**config.mk**
```make
export PLATFORM = asap7
export DESIGN_NAME = aclk_load_sequencer
export DESIGN_NICKNAME = d
export VERILOG_FILES = /design/src/rtl/aclk_load_sequencer.sv
export SDC_FILE = /design/constraint.sdc
export NUM_CORES = 1
export LEC_CHECK = 0
export BUFFER_PORTS_ARGS = -buffer_cell BUFx4_ASAP7_75t_R
export CAP_MARGIN = 20
export CORE_MARGIN = 1.5
export CORE_UTILIZATION = 50
export CORNER = WC
export CTS_CLUSTER_DIAMETER = 50
export CTS_CLUSTER_SIZE = 30
export DETAILED_ROUTE_END_ITERATION = 6
export GPL_TIMING_DRIVEN = 1
export PLACE_DENSITY = 0.82
export SLEW_MARGIN = 10
export SYNTH_ARGS = -nofsm -noshare
export SYNTH_HDL_FRONTEND = slang
export SYNTH_SLANG_ARGS = --single-unit
```
**constraint.sdc**
```tcl
# times in ps, capacitances in fF
create_clock -name clk -period 590 [get_ports clk]
set_input_delay 88.5 -clock clk [delete_from_list [all_inputs] [get_ports clk]]
set_output_delay 88.5 -clock clk [all_outputs]
set_load 2 [all_outputs]
```
**src/rtl/aclk_load_sequencer.sv**
```systemverilog
// Arbitrates user-panel/time-sync load requests into the alarm clock core; ready at c0, LD at c2..1+HOLD_CYCLES, done at 2+HOLD_CYCLES (alarm) or up to 2+HOLD_CYCLES+VERIFY_TIMEOUT (time).
// Backpressure: a requester holds valid until its ready pulse; requests arriving while busy wait in IDLE arbitration.
module aclk_load_sequencer #(
    parameter int HOLD_CYCLES    = 1,
    parameter int VERIFY_TIMEOUT = 4
) (
    input  logic       clk,
    input  logic       reset,
    input  logic       r0_valid,
    input  logic       r0_is_alarm,
    input  logic [13:0] r0_data,
    output logic       r0_ready,
    output logic       r0_done,
    input  logic       r1_valid,
    input  logic       r1_is_alarm,
    input  logic [13:0] r1_data,
    output logic       r1_ready,
    output logic       r1_done,
    output logic       resp_err,
    output logic [1:0] resp_code,
    output logic [1:0] H_in1,
    output logic [3:0] H_in0,
    output logic [3:0] M_in1,
    output logic [3:0] M_in0,
    output logic       LD_time,
    output logic       LD_alarm,
    input  logic [1:0] H_out1,
    input  logic [3:0] H_out0,
    input  logic [3:0] M_out1,
    input  logic [3:0] M_out0,
    output logic       busy
);
    typedef enum logic [2:0] {S_IDLE, S_CHECK, S_LOAD, S_VERIFY, S_RESP} state_t;

    localparam logic [3:0] HOLD_LAST   = 4'(HOLD_CYCLES - 1);
    localparam logic [3:0] VERIFY_LAST = 4'(VERIFY_TIMEOUT - 1);

    state_t      state_q, state_d;
    logic        last_grant_q, last_grant_d;
    logic        gnt_q, gnt_d;
    logic        r0_ready_q, r0_ready_d, r1_ready_q, r1_ready_d;
    logic        r0_done_q, r0_done_d, r1_done_q, r1_done_d;
    logic        is_alarm_q, is_alarm_d;
    logic [13:0] data_q, data_d;
    logic [3:0]  cnt_q, cnt_d;
    logic        resp_err_q, resp_err_d;
    logic [1:0]  resp_code_q, resp_code_d;
    logic [13:0] bus_q, bus_d;
    logic        ld_time_q, ld_time_d, ld_alarm_q, ld_alarm_d;
    logic        busy_q, busy_d;

    logic        want_grant, pick, data_legal;
    logic [13:0] readback;

    assign readback = {H_out1, H_out0, M_out1, M_out0};

    always_comb begin
        data_legal = (data_q[13:12] <= 2'd2) && (data_q[11:8] <= 4'd9) &&
                     !((data_q[13:12] == 2'd2) && (data_q[11:8] > 4'd3)) &&
                     (data_q[7:4] <= 4'd5) && (data_q[3:0] <= 4'd9);
    end

    always_comb begin
        state_d      = state_q;
        last_grant_d = last_grant_q;
        gnt_d        = gnt_q;
        r0_ready_d   = 1'b0;
        r1_ready_d   = 1'b0;
        is_alarm_d   = is_alarm_q;
        data_d       = data_q;
        cnt_d        = cnt_q;
        resp_err_d   = resp_err_q;
        resp_code_d  = resp_code_q;

        // Grant is decided one cycle ahead (IDLE without a pending accept, or RESP)
        // so the ready pulse can land in the first IDLE cycle after a response.
        want_grant = ((state_q == S_IDLE) && !(r0_ready_q || r1_ready_q)) || (state_q == S_RESP);
        pick       = (r0_valid && r1_valid) ? ~last_grant_q : r1_valid;

        case (state_q)
            S_IDLE: begin
                if (r0_ready_q || r1_ready_q) begin
                    is_alarm_d = gnt_q ? r1_is_alarm : r0_is_alarm;
                    data_d     = gnt_q ? r1_data : r0_data;
                    state_d    = S_CHECK;
                end
            end
            S_CHECK: begin
                cnt_d = 4'd0;
                if (data_legal) begin
                    state_d = S_LOAD;
                end else begin
                    resp_code_d = 2'b01;
                    resp_err_d  = 1'b1;
                    state_d     = S_RESP;
                end
            end
            S_LOAD: begin
                if (cnt_q == HOLD_LAST) begin
                    cnt_d = 4'd0;
                    if (is_alarm_q) begin
                        resp_code_d = 2'b00;
                        resp_err_d  = 1'b0;
                        state_d     = S_RESP;
                    end else begin
                        state_d = S_VERIFY;
                    end
                end else begin
                    cnt_d = cnt_q + 4'd1;
                end
            end
            S_VERIFY: begin
                if (readback == data_q) begin
                    resp_code_d = 2'b00;
                    resp_err_d  = 1'b0;
                    state_d     = S_RESP;
                end else if (cnt_q == VERIFY_LAST) begin
                    resp_code_d = 2'b10;
                    resp_err_d  = 1'b1;
                    state_d     = S_RESP;
                end else begin
                    cnt_d = cnt_q + 4'd1;
                end
            end
            S_RESP: state_d = S_IDLE;
            default: state_d = S_IDLE;
        endcase

        if (want_grant && (r0_valid || r1_valid)) begin
            gnt_d        = pick;
            last_grant_d = pick;
            r0_ready_d   = ~pick;
            r1_ready_d   = pick;
        end

        r0_done_d  = (state_d == S_RESP) && !gnt_q;
        r1_done_d  = (state_d == S_RESP) && gnt_q;
        busy_d     = (state_d != S_IDLE);
        ld_time_d  = (state_d == S_LOAD) && !is_alarm_d;
        ld_alarm_d = (state_d == S_LOAD) && is_alarm_d;
        bus_d      = ((state_d == S_LOAD) || (state_d == S_VERIFY)) ? data_d : 14'd0;
    end

    always_ff @(posedge clk or posedge reset) begin
        if (reset) begin
            state_q      <= S_IDLE;
            last_grant_q <= 1'b1;
            gnt_q        <= 1'b0;
            r0_ready_q   <= 1'b0;
            r1_ready_q   <= 1'b0;
            r0_done_q    <= 1'b0;
            r1_done_q    <= 1'b0;
            is_alarm_q   <= 1'b0;
            data_q       <= 14'd0;
            cnt_q        <= 4'd0;
            resp_err_q   <= 1'b0;
            resp_code_q  <= 2'b00;
            bus_q        <= 14'd0;
            ld_time_q    <= 1'b0;
            ld_alarm_q   <= 1'b0;
            busy_q       <= 1'b0;
        end else begin
            state_q      <= state_d;
            last_grant_q <= last_grant_d;
            gnt_q        <= gnt_d;
            r0_ready_q   <= r0_ready_d;
            r1_ready_q   <= r1_ready_d;
            r0_done_q    <= r0_done_d;
            r1_done_q    <= r1_done_d;
            is_alarm_q   <= is_alarm_d;
            data_q       <= data_d;
            cnt_q        <= cnt_d;
            resp_err_q   <= resp_err_d;
            resp_code_q  <= resp_code_d;
            bus_q        <= bus_d;
            ld_time_q    <= ld_time_d;
            ld_alarm_q   <= ld_alarm_d;
            busy_q       <= busy_d;
        end
    end

    assign r0_ready  = r0_ready_q;
    assign r1_ready  = r1_ready_q;
    assign r0_done   = r0_done_q;
    assign r1_done   = r1_done_q;
    assign resp_err  = resp_err_q;
    assign resp_code = resp_code_q;
    assign {H_in1, H_in0, M_in1, M_in0} = bus_q;
    assign LD_time   = ld_time_q;
    assign LD_alarm  = ld_alarm_q;
    assign busy      = busy_q;
endmodule

```
==> results of run 1 <==
-- per-stage QoR --
stage | std cells | instance area (um^2) | power (W) | setup slack [ps] | hold slack (ps)
2_1_floorplan | 347 | 45.5 | 0.000290 | 133 | 80.4
3_3_place_gp | 472 | 53.3 | 0.000315 | 128 | 84.6
3_5_place_dp | 472 | 53.3 | 0.000320 | 122 | 85.8
4_1_cts | 479 | 54.0 | 0.000356 | 114 | 18.5
5_1_grt | 479 | 54.0 | 0.000371 | 96.1 | 13.1
6_report | 479 | 54.0 | 0.000355 | 112 | 20.5
-- worst max-delay path: cells and delay by family (launching register included) --
family           cells  cell delay, ps
AND/OR/NAND/NOR      2              99
AO/OA/AOI/OAI        2             142
flip-flops           1             142
XOR/XNOR             1              68
-- sequential cells by signal, indices dropped and copies added (netlist names), 2 cells and up --
register / count
cnt_q: 4
state_q: 3
data_q: 14
resp_code: 2
bus_q: 14
-- power by group through the flow --
stage / sequential (W) / clock (W) / combinational [W]
after global routing: 0.000127 / 0.0000404 / 0.000204
after global placement: 0.000125 / 0 / 0.000190
after floorplan: 0.000117 / 0 / 0.000173
after CTS: 0.000125 / 0.0000384 / 0.000193
after detailed placement: 0.000127 / 0 / 0.000193
final: 0.000125 / 0.0000377 / 0.000193
-- cell type report --
cell class                      instances  share of cell area (%)
Inverter                               54                    4.43
Timing Repair Buffer                   75                    14.0
Sequential cell                        48                    33.7
Multi-Input combinational cell        179                    39.0
Clock buffer                            7                    1.32
Tie cell                               48                    3.89
Tap cell                               68                    3.67
-- worst min-delay path by stage --
stage / depth (start not counted) / from / slack [ps] / end
after global placement: 1 / resp_err / 85 / resp_err
after global routing: 2 / r1_valid / 13 / r0_ready
after CTS: 2 / r1_valid / 19 / r0_ready
after floorplan: 1 / resp_err / 80 / resp_err
after detailed placement: 1 / resp_err / 86 / resp_err
final: 2 / r1_valid / 21 / r0_ready
-- layer usage --
layer  wire length, um  vias up  part of all wire, %
M1                   -     1168                    -
M2                 292     1670                   33
M3                 428      205                   49
M4                 103       50                   12
M5                  54        0                  6.2
M6                   0        0                    0
M7                   0        -                    0
-- kinds of logic (layout without fill, tap and decap cells) --
logic type / after synthesis / count (layout)
and+or+nand+nor: 82 / 82
buffers and inverters: 72 / 136
AOI/OAI and AO/OA: 71 / 71
DFF: 48 / 48
xor gates and xnor gates: 26 / 26
other: 1 / 48
-- synthesized netlist by cell type, drive strengths merged --
library cell and count:
AND5 3, AOI211 14, TIEHI 1, NAND3 1, XOR2 14, NOR2 10
OAI21 3, AOI21 17, AO32 2, AND2 9, OA21 4, AO211 1
OR4 6, AND4 10, NOR3 2, AND3 7, OR2 2, AOI22 1
NAND2 28, AO21 8, AO33 1, INV 54, XNOR2 12, AO221 2
OA211 17, BUF 18, DFFASRHQN 48, OR5 1, OA33 1, OR3 3
==> impl_metrics.py, run 1 <==
metrics = {
    "outcome": {
        "status": "finished clean",
    },
    "setup_path": {
        "worstPathArrival_ps": 536,
        "cp.required_ps": 647,
        "crit_path_frequent_cell": "AND4x1",
        "crit_fanout": 16,
        "critical_path.reg2reg.endpoint": "resp_code[1]",
        "max_stage_delay_ps": 142,
        "r2r_start": "data_q[10]",
        "crit_path_cell_trace": "XOR2x2 > AND4x1 > AND4x1 > OA21x2 > AO32x1",
        "reg2reg_depth": 5,
        "startpoint": "data_q[10]",
        "crit_path_end": "resp_code[1]",
        "reg2reg_slack_ps": 112,
        "cp_slowest_cell": "DFFASRHQNx1",
        "cp-start-kind": "flip-flop",
        "end_kind": "flip-flop",
        "path_class": "reg2reg",
    },
    "timing": {
        "setup_tns_ps": 0,
        "skew_ps": 8.67,
        "fin_crit_ps": 478,
        "max_slew_margin_pct": 34.5,
        "drv_slew": 0,
        "grt_setup_unrepaired": "false",
        "clock.fmax_ghz": 2.09,
        "hold_viol_final": 0,
        "timing.final.crit_share_pct": 81.0,
        "tightest_slew_ps": 210,
        "setup_viol": 0,
    },
    "global_route": {
        "grt.total_usage_pct": 7.27,
        "grt_most_used_layer": "M2",
        "first_global_vias": 2992,
        "grt_overflow": 0,
        "use_m2_pct": 15.0,
        "m4_usage_pct": 2.74,
        "grt_pass1_wl_mm": 1.43,
        "grt_max_degree": 32,
        "grt_use_m3_pct": 14.8,
    },
    "cts": {
        "cts_tree": "built",
        "cts_resized": 0,
        "ctsHoldBuffers": 0,
        "cts_setup_buffers": 0,
        "clk_latency_ps": 83,
        "cts_buffers": 5,
        "cts.root.buffer_cell": "BUFx2",
        "clk_pin_slew_ps": 60,
        "clockBufferDepth": 2,
        "cts_num_sinks": 48,
        "htreeDepth": 2,
    },
    "min_path": {
        "hp-class": "in2reg",
    },
    "die": {
        "die_area_um2": 152,
        "num_rows": 34,
        "dieHeight_um": 12.3,
        "die_x_um": 12.3,
        "core-area_um2": 85.3,
        "io_pins": 72,
        "initial_core_util_pct": 51.0,
    },
    "power_and_ir_drop": {
        "switching_share_pct": 42.3,
        "p_int_w": 0.000205,
        "p_seq_share_pct": 35.0,
        "p_leak_nw": 555,
        "pwr_density_cell_mw_per_mm2": 6580,
        "irDropWorstVdd_mv": 2.00,
        "switching_power_w": 0.000150,
        "clock_power_share_pct": 10.6,
        "p_comb_share_pct": 54.4,
    },
    "route": {
        "drt_wl_total_um": 878,
        "wire_per_inst_um": 1.83,
        "num_vias": 3093,
        "drtAntennaViolNets": 0,
        "drc": 0,
        "vias_per_cell": 6.46,
        "firstDrtPassIters": 2,
        "drt_iter0_markers": 86,
    },
    "cells_and_area": {
        "diodes": 0,
        "mostFrequentLayoutCell": "BUFx4",
        "drive_gt1_share_pct": 33.8,
        "fin_util_pct": 63.4,
        "syn2layout_area_growth_pct": 24.3,
        "final_cell_mix": "BUFx4, INVx1, DFFASRHQNx1, TIEHIx1, NAND2x1",
        "n_fill_cell": 446,
        "seq_area_um2": 18.2,
        "multi_input_area_um2": 21.1,
        "fin_nets": 459,
    },
    "yosys": {
        "synth_top_cell_by_area": "DFFASRHQNx1",
        "synth_cell_type_count": 34,
        "synth_cells": 300,
        "ys_seq_area_share_pct": 41.9,
        "synthTopCellsByArea": "DFFASRHQNx1, AOI211x1, NAND2x1",
        "syn_area_um2": 43.5,
        "yosys.area_share.simple_pct": 17.8,
        "synth_comb_area_leader": "compound AO/OA/AOI/OAI gates",
        "yosys_warnings": 1,
        "synth_xor_area_share_pct": 9.80,
        "synthAdderAreaFrac_pct": 0,
        "syn_avg_cell_area_um2": 0.145,
        "synth-compound-area-share_pct": 20.9,
        "synth_seq_cells": 48,
        "synth_top_cell_area_share_pct": 41.9,
    },
    "place": {
        "hpwl_um": 710,
        "place_congestion": 0.585,
        "io_buffers": 71,
    },
    "run": {
        "cap_violations": 0,
    },
}
No activity file was read; power rests on OpenSTA's default activity.
==> run 2, diff against run 1 <==
--- a/config.mk
+++ b/config.mk
@@ -14,7 +14,7 @@
 export CTS_CLUSTER_SIZE = 30
 export DETAILED_ROUTE_END_ITERATION = 6
 export GPL_TIMING_DRIVEN = 1
-export PLACE_DENSITY = 0.82
+export PLACE_DENSITY = 0.85
 export SLEW_MARGIN = 10
 export SYNTH_ARGS = -nofsm -noshare
 export SYNTH_HDL_FRONTEND = slang
==> constraint.sdc (replaced) <==
# times in ps, capacitances in fF
create_clock -name clk -period 390 [get_ports clk]
set_input_delay 58.5 -clock clk [delete_from_list [all_inputs] [get_ports clk]]
set_output_delay 58.5 -clock clk [all_outputs]
set_load 2 [all_outputs]
==> run 2 against run 1 <==
Net effect:
- the flow now finishes with violations (setup timing)
- sequential cell count unchanged
- cell count increased by 14%
- via count is 9.8% higher
- first-iteration DRC count rose by 24%
- clock power up 45%
- global-route usage grew 0.58 points
- critical endpoint is now LD_time
==> impl_metrics.py, run 2 (synthesis gave the netlist of run 1 again) <==
metrics = {
    "outcome": {
        "status": "finished with violations",
        "violations": "setup timing",
    },
    "route": {
        "wl_m2_um": 322,
        "drtAntennaViolNets": 0,
        "route.m4.wl_um": 108,
        "drt_wl_total_um": 989,
        "drt_iter0_markers": 107,
        "drc": 0,
        "wire_per_inst_um": 1.80,
        "firstDrtPassIters": 4,
        "vias_per_cell": 6.20,
        "wl_m3_um": 514,
        "num_vias": 3397,
    },
    "timing": {
        "fin_ws_ps": -50.8,
        "setup_viol": 27,
        "timing.final.crit_share_pct": 113,
        "hold_viol_final": 0,
        "skew_ps": 9.12,
        "drv_slew": 0,
        "fin_crit_ps": 441,
        "tightest_slew_ps": 106,
        "clock.fmax_ghz": 2.27,
        "max_slew_margin_pct": 67.0,
        "grt_setup_unrepaired": "true",
    },
    "cts": {
        "clk_latency_ps": 84,
        "cts_num_sinks": 48,
        "clk_pin_slew_ps": 64,
        "clockBufferDepth": 2,
        "cts_tree": "built",
        "htreeDepth": 2,
        "cts_buffers": 5,
        "cts.root.buffer_cell": "BUFx2",
    },
    "cells_and_area": {
        "multi_input_area_um2": 21.2,
        "n_fill_cell": 429,
        "drive_gt1_share_pct": 44.8,
        "syn2layout_area_growth_pct": 38.4,
        "final_cell_mix": "BUFx4, BUFx2, INVx1",
        "top_regs": "bus_q x14, data_q x14, cnt_q x4",
        "instances_no_fill": 548,
        "mostFrequentLayoutCell": "BUFx4",
        "fin_nets": 528,
        "fin_util_pct": 70.5,
        "diodes": 0,
        "design_area_um2": 60.1,
        "seq_area_um2": 18.2,
    },
    "die": {
        "num_rows": 34,
        "initial_core_util_pct": 51.0,
        "dieHeight_um": 12.3,
        "die_x_um": 12.3,
        "io_pins": 72,
        "core-area_um2": 85.3,
        "die_area_um2": 152,
    },
    "setup_path": {
        "cp-start-kind": "flip-flop",
        "crit_fanout": 6,
        "end_kind": "flip-flop",
        "path_class": "reg2reg",
        "reg2reg_slack_ps": -51,
        "critical_path.reg2reg.endpoint": "LD_time",
        "reg2reg_depth": 5,
        "worstPathArrival_ps": 496,
        "r2r_start": "data_q[6]",
        "cp.required_ps": 445,
    },
    "min_path": {
        "hp-class": "in2reg",
        "hold_depth": 3,
        "hold_path_startpoint": "r1_valid",
        "whs_endpoint": "r0_ready",
    },
    "place": {
        "io_buffers": 71,
        "dpl_cell_area_um2": 57.6,
        "hpwl_um": 783,
        "place_congestion": 0.578,
        "placedCellCount": 523,
        "place_ws_ps": -48.0,
    },
    "power_and_ir_drop": {
        "pwr_density_cell_mw_per_mm2": 10400,
        "irDropWorstVdd_mv": 3.82,
        "p_leak_nw": 677,
    },
    "global_route": {
        "first_global_vias": 3196,
        "grt_max_degree": 24,
        "grt.total_usage_pct": 7.85,
        "grt_overflow": 0,
        "grt_pass1_wl_mm": 1.54,
    },
    "run": {
        "cap_violations": 0,
    },
}
==> run 2: cell types whose count changed in the layout (fill, tap and decap cells not counted), moves of 2 or more <==
| cell | previous run | this run |
|---|---|---|
| INVx1 | 52 | 49 |
| BUFx6f | 0 | 7 |
| BUFx8 | 2 | 0 |
| INVx2 | 2 | 4 |
| BUFx2 | 7 | 53 |
| BUFx3 | 2 | 17 |
==> run 2: area by class of cell <==
| type | count | area share, % |
|---|---|---|
| clock buffers | 7 | 1.07 |
| inverters | 54 | 4.07 |
| multi-input cells | 179 | 35.3 |
| flip-flops and latches | 48 | 30.3 |
| well taps | 68 | 3.30 |
| tie cells | 48 | 3.49 |
| repair buffers | 144 | 22.5 |
==> run 2: critical path, stage by stage (launching register included) <==
cell	delay, ps
DFFASRHQNx1	129
XNOR2x1	44
OR4x1	58
OR4x2	88
NAND2x1	30
AND5x1	63
==> run 2: repair_timing <==
item | in CTS | in global routing
gates resized for setup | 10 | 12
setup buffers | 8 | 5
hold buffers | 2 | 0
setup endpoints to repair | 41 | 41
pin swaps | 15 | 8
endpoints found under the hold margin | 6 | 0
cloned | 1 | 2
==> run 2: power by group <==
group / switching [W] / total (W) / internal (W)
Combinational: 0.000192 / 0.000400 / 0.000208
Sequential: 0.0000263 / 0.000169 / 0.000143
Clock: 0.0000341 / 0.0000548 / 0.0000207
==> run 2: worst max path at each step <==
stage / startpoint / endpoint / slack [ps] / depth (start not counted)
after floorplan: data_q[1] / resp_code[1] / -62 / 7
after global placement: data_q[5] / LD_time / -34 / 5
after detailed placement: data_q[5] / LD_time / -48 / 5
after CTS: data_q[6] / LD_time / -46 / 5
after global routing: data_q[6] / LD_time / -57 / 5
final: data_q[6] / LD_time / -51 / 5
==> run 2: routing by layer <==
metal | vias to the layer above | part of all wire [%] | track usage [%]
M1 | 1305 | - | -
M2 | 1813 | 33 | 16.7
M3 | 228 | 52 | 16.7
M4 | 51 | 11 | 2.37
M5 | 0 | 4.4 | 2.55
M6 | 0 | 0 | 0
M7 | - | 0 | 0
==> run 2: per-stage QoR <==
step / setup TNS, ps / total power (W) / hold slack [ps]
final: -963 / 0.000624 / 9.71
after global routing: -1263 / 0.000646 / 4.36
after CTS: -919 / 0.000595 / 8.05
after detailed placement: -962 / 0.000530 / 85.4
after global placement: -684 / 0.000524 / 84.2
after floorplan: -805 / 0.000440 / 54.9
==> run 3, diff against run 2 <==
--- a/config.mk
+++ b/config.mk
@@ -7,6 +7,7 @@
 export LEC_CHECK = 0
 export BUFFER_PORTS_ARGS = -buffer_cell BUFx4_ASAP7_75t_R
 export CAP_MARGIN = 20
+export CORE_ASPECT_RATIO = 1.25
 export CORE_MARGIN = 1.5
 export CORE_UTILIZATION = 50
 export CORNER = WC
==> constraint.sdc (replaced) <==
# times in ps, capacitances in fF
create_clock -name clk -period 360 [get_ports clk]
set_input_delay 54 -clock clk [delete_from_list [all_inputs] [get_ports clk]]
set_output_delay 54 -clock clk [all_outputs]
set_load 2 [all_outputs]
==> run 3 against run 2 <==
Net effect:
- the flow still finishes with violations (setup timing)
- die area increased by 0.24%
- wire length increased by 3.8%
- sequential power grew 8%
- total power is 14% higher
- cell count increased by 3.8%
- clock power up 16%
- critical path depth up 1
- core utilization up 2.4 points
- global-route usage is 0.51 points higher
- cell area up 3.5%
- non-clock buffer count rose by 12
- sequential cell count unchanged
- critical endpoint is now cnt_q[3]
==> impl_metrics.py, run 3 (synthesis gave the netlist of run 1 again) <==
metrics = {
    "cts": {
        "cts.root.buffer_cell": "BUFx2",
        "cts_buffers": 5,
        "cts_tree": "built",
        "clk_latency_ps": 89,
        "htreeDepth": 2,
        "cts_num_sinks": 48,
        "clockBufferDepth": 2,
        "clk_pin_slew_ps": 72,
    },
    "setup_path": {
        "cp.required_ps": 424,
        "max_stage_delay_ps": 108,
        "worstPathArrival_ps": 498,
        "crit_path_cell_trace": "XNOR2x2 > OR4x1 > OR4x2 > BUFx3 > OAI21x1 > AO32x1",
        "crit_fanout": 5,
        "path_class": "reg2reg",
        "reg2reg_depth": 6,
        "end_kind": "flip-flop",
        "cp_slowest_cell": "DFFASRHQNx1",
        "r2r_start": "data_q[1]",
        "reg2reg_slack_ps": -74,
        "cp-start-kind": "flip-flop",
        "critical_path.reg2reg.endpoint": "cnt_q[3]",
    },
    "timing": {
        "setup_tns_ps": -2262,
        "grt_setup_unrepaired": "true",
        "fin_ws_ps": -74.2,
        "hold_viol_final": 0,
        "hold_slack_ps": 18.5,
        "fin_crit_ps": 434,
        "setup_viol": 45,
        "timing.final.crit_share_pct": 121,
        "skew_ps": 12.7,
        "max_slew_margin_pct": 59.3,
        "drv_slew": 0,
        "clock.fmax_ghz": 2.30,
        "tightest_slew_ps": 130,
    },
    "global_route": {
        "first_global_vias": 3446,
        "grt_max_degree": 25,
        "grt_pass1_wl_mm": 1.63,
        "grt.total_usage_pct": 8.36,
        "grt_overflow": 0,
    },
    "power_and_ir_drop": {
        "switching_power_w": 0.000289,
        "clock_power_share_pct": 8.9,
        "switching_share_pct": 40.5,
        "p_leak_nw": 722,
        "p_comb_share_pct": 65.4,
        "pwr_density_cell_mw_per_mm2": 11400,
        "p_int_w": 0.000423,
        "irDropWorstVdd_mv": 4.32,
        "p_seq_share_pct": 25.7,
        "fin_total_pwr_w": 0.000712,
    },
    "min_path": {
        "hp-class": "in2async",
    },
    "die": {
        "die_x_um": 11.3,
        "num_rows": 38,
        "core-area_um2": 85.3,
        "die_area_um2": 152,
        "io_pins": 72,
        "initial_core_util_pct": 50.9,
        "dieHeight_um": 13.4,
    },
    "cells_and_area": {
        "drive_gt1_share_pct": 47.3,
        "multi_input_area_um2": 21.7,
        "mostFrequentLayoutCell": "BUFx4",
        "syn2layout_area_growth_pct": 43.2,
        "top_regs": "bus_q x14, data_q x14, cnt_q x4",
        "diodes": 0,
        "instances_no_fill": 569,
        "fin_nets": 540,
        "n_fill_cell": 367,
        "final_cell_mix": "BUFx4, BUFx2, DFFASRHQNx1, TIEHIx1, INVx1",
        "seq_area_um2": 18.2,
    },
    "route": {
        "drc": 0,
        "num_vias": 3489,
        "top_layer": "M5",
        "wl_m2_um": 278,
        "drt_iter0_markers": 89,
        "vias_per_cell": 6.13,
        "drt_wl_total_mm": 1.03,
        "route.m4.wl_um": 107,
        "firstDrtPassIters": 4,
        "wire_per_inst_um": 1.80,
        "wl_m3_um": 591,
        "drtAntennaViolNets": 0,
    },
    "place": {
        "place_ws_ps": -74.1,
        "hpwl_um": 825,
        "placedCellCount": 542,
        "place_congestion": 0.626,
        "io_buffers": 71,
    },
    "outcome": {
        "violations": "setup timing",
        "status": "finished with violations",
    },
    "run": {
        "cap_violations": 0,
    },
}
==> run 3: changes by cell type in the layout (fill, tap and decap cells not counted), sizes merged <==
| cell | change |
|---|---|
| BUF | +11 |
| INV | +2 |
==> run 3: repair_timing <==
action | CTS | global route
gates cloned | 2 | 0
setup buffers | 7 | 10
endpoints found under the hold margin | 15 | 2
resized for setup | 27 | 17
hold buffers | 1 | 2
pin swaps | 8 | 12
endpoints found under the setup margin | 45 | 46
==> run 3: power by group through the flow <==
stage	clock network (W)	logic, W	registers (W)
finish	0.0000636	0.000466	0.000183
global route	0.0000671	0.000484	0.000185
CTS	0.0000634	0.000445	0.000183
detailed placement	0	0.000399	0.000186
global placement	0	0.000394	0.000184
floorplan	0	0.000285	0.000192
==> run 3: final cells by class <==
type | instances | area share [%]
Clock buffer | 6 | 0.914
Clock inverter | 2 | 0.258
Inverter | 54 | 4.03
Multi-Input combinational cell | 179 | 34.8
Sequential cell | 48 | 29.2
Tap cell | 76 | 3.56
Tie cell | 48 | 3.37
Timing Repair Buffer | 156 | 23.8
==> run 3: worst max-delay path: cells and delay by family, from the launching register on <==
| kind | cells | cell delay [ps] |
|---|---|---|
| compound gates | 2 | 55 |
| xor+xnor | 1 | 61 |
| flops | 1 | 108 |
| buf+inv | 1 | 39 |
| simple gates | 2 | 146 |
==> run 3: per-stage QoR <==
step | area, um^2 | util, %
after global placement | 58.7 | 68.8
after global routing | 62.2 | 72.9
after detailed placement | 58.7 | 68.8
after CTS | 61.2 | 71.8
after floorplan | 45.8 | -
final | 62.2 | 72.9
==> run 3: how the worst max path moves through the flow <==
| stage | start | cells after the start | to | slack (ps) |
|---|---|---|---|---|
| after global routing | data_q[1] | 6 | cnt_q[3] | -79 |
| after CTS | data_q[6] | 5 | LD_time | -69 |
| after detailed placement | data_q[5] | 6 | cnt_q[3] | -74 |
| final | data_q[1] | 6 | cnt_q[3] | -74 |
| after global placement | data_q[5] | 6 | cnt_q[3] | -66 |
| after floorplan | data_q[1] | 7 | resp_code[1] | -92 |
==> run 3: per-layer routing <==
layer,track usage (%),up-vias
M4,2.61,58
M1,-,1329
M7,0,-
M6,0,0
M2,14.5,1856
M5,2.92,0
M3,20.1,246
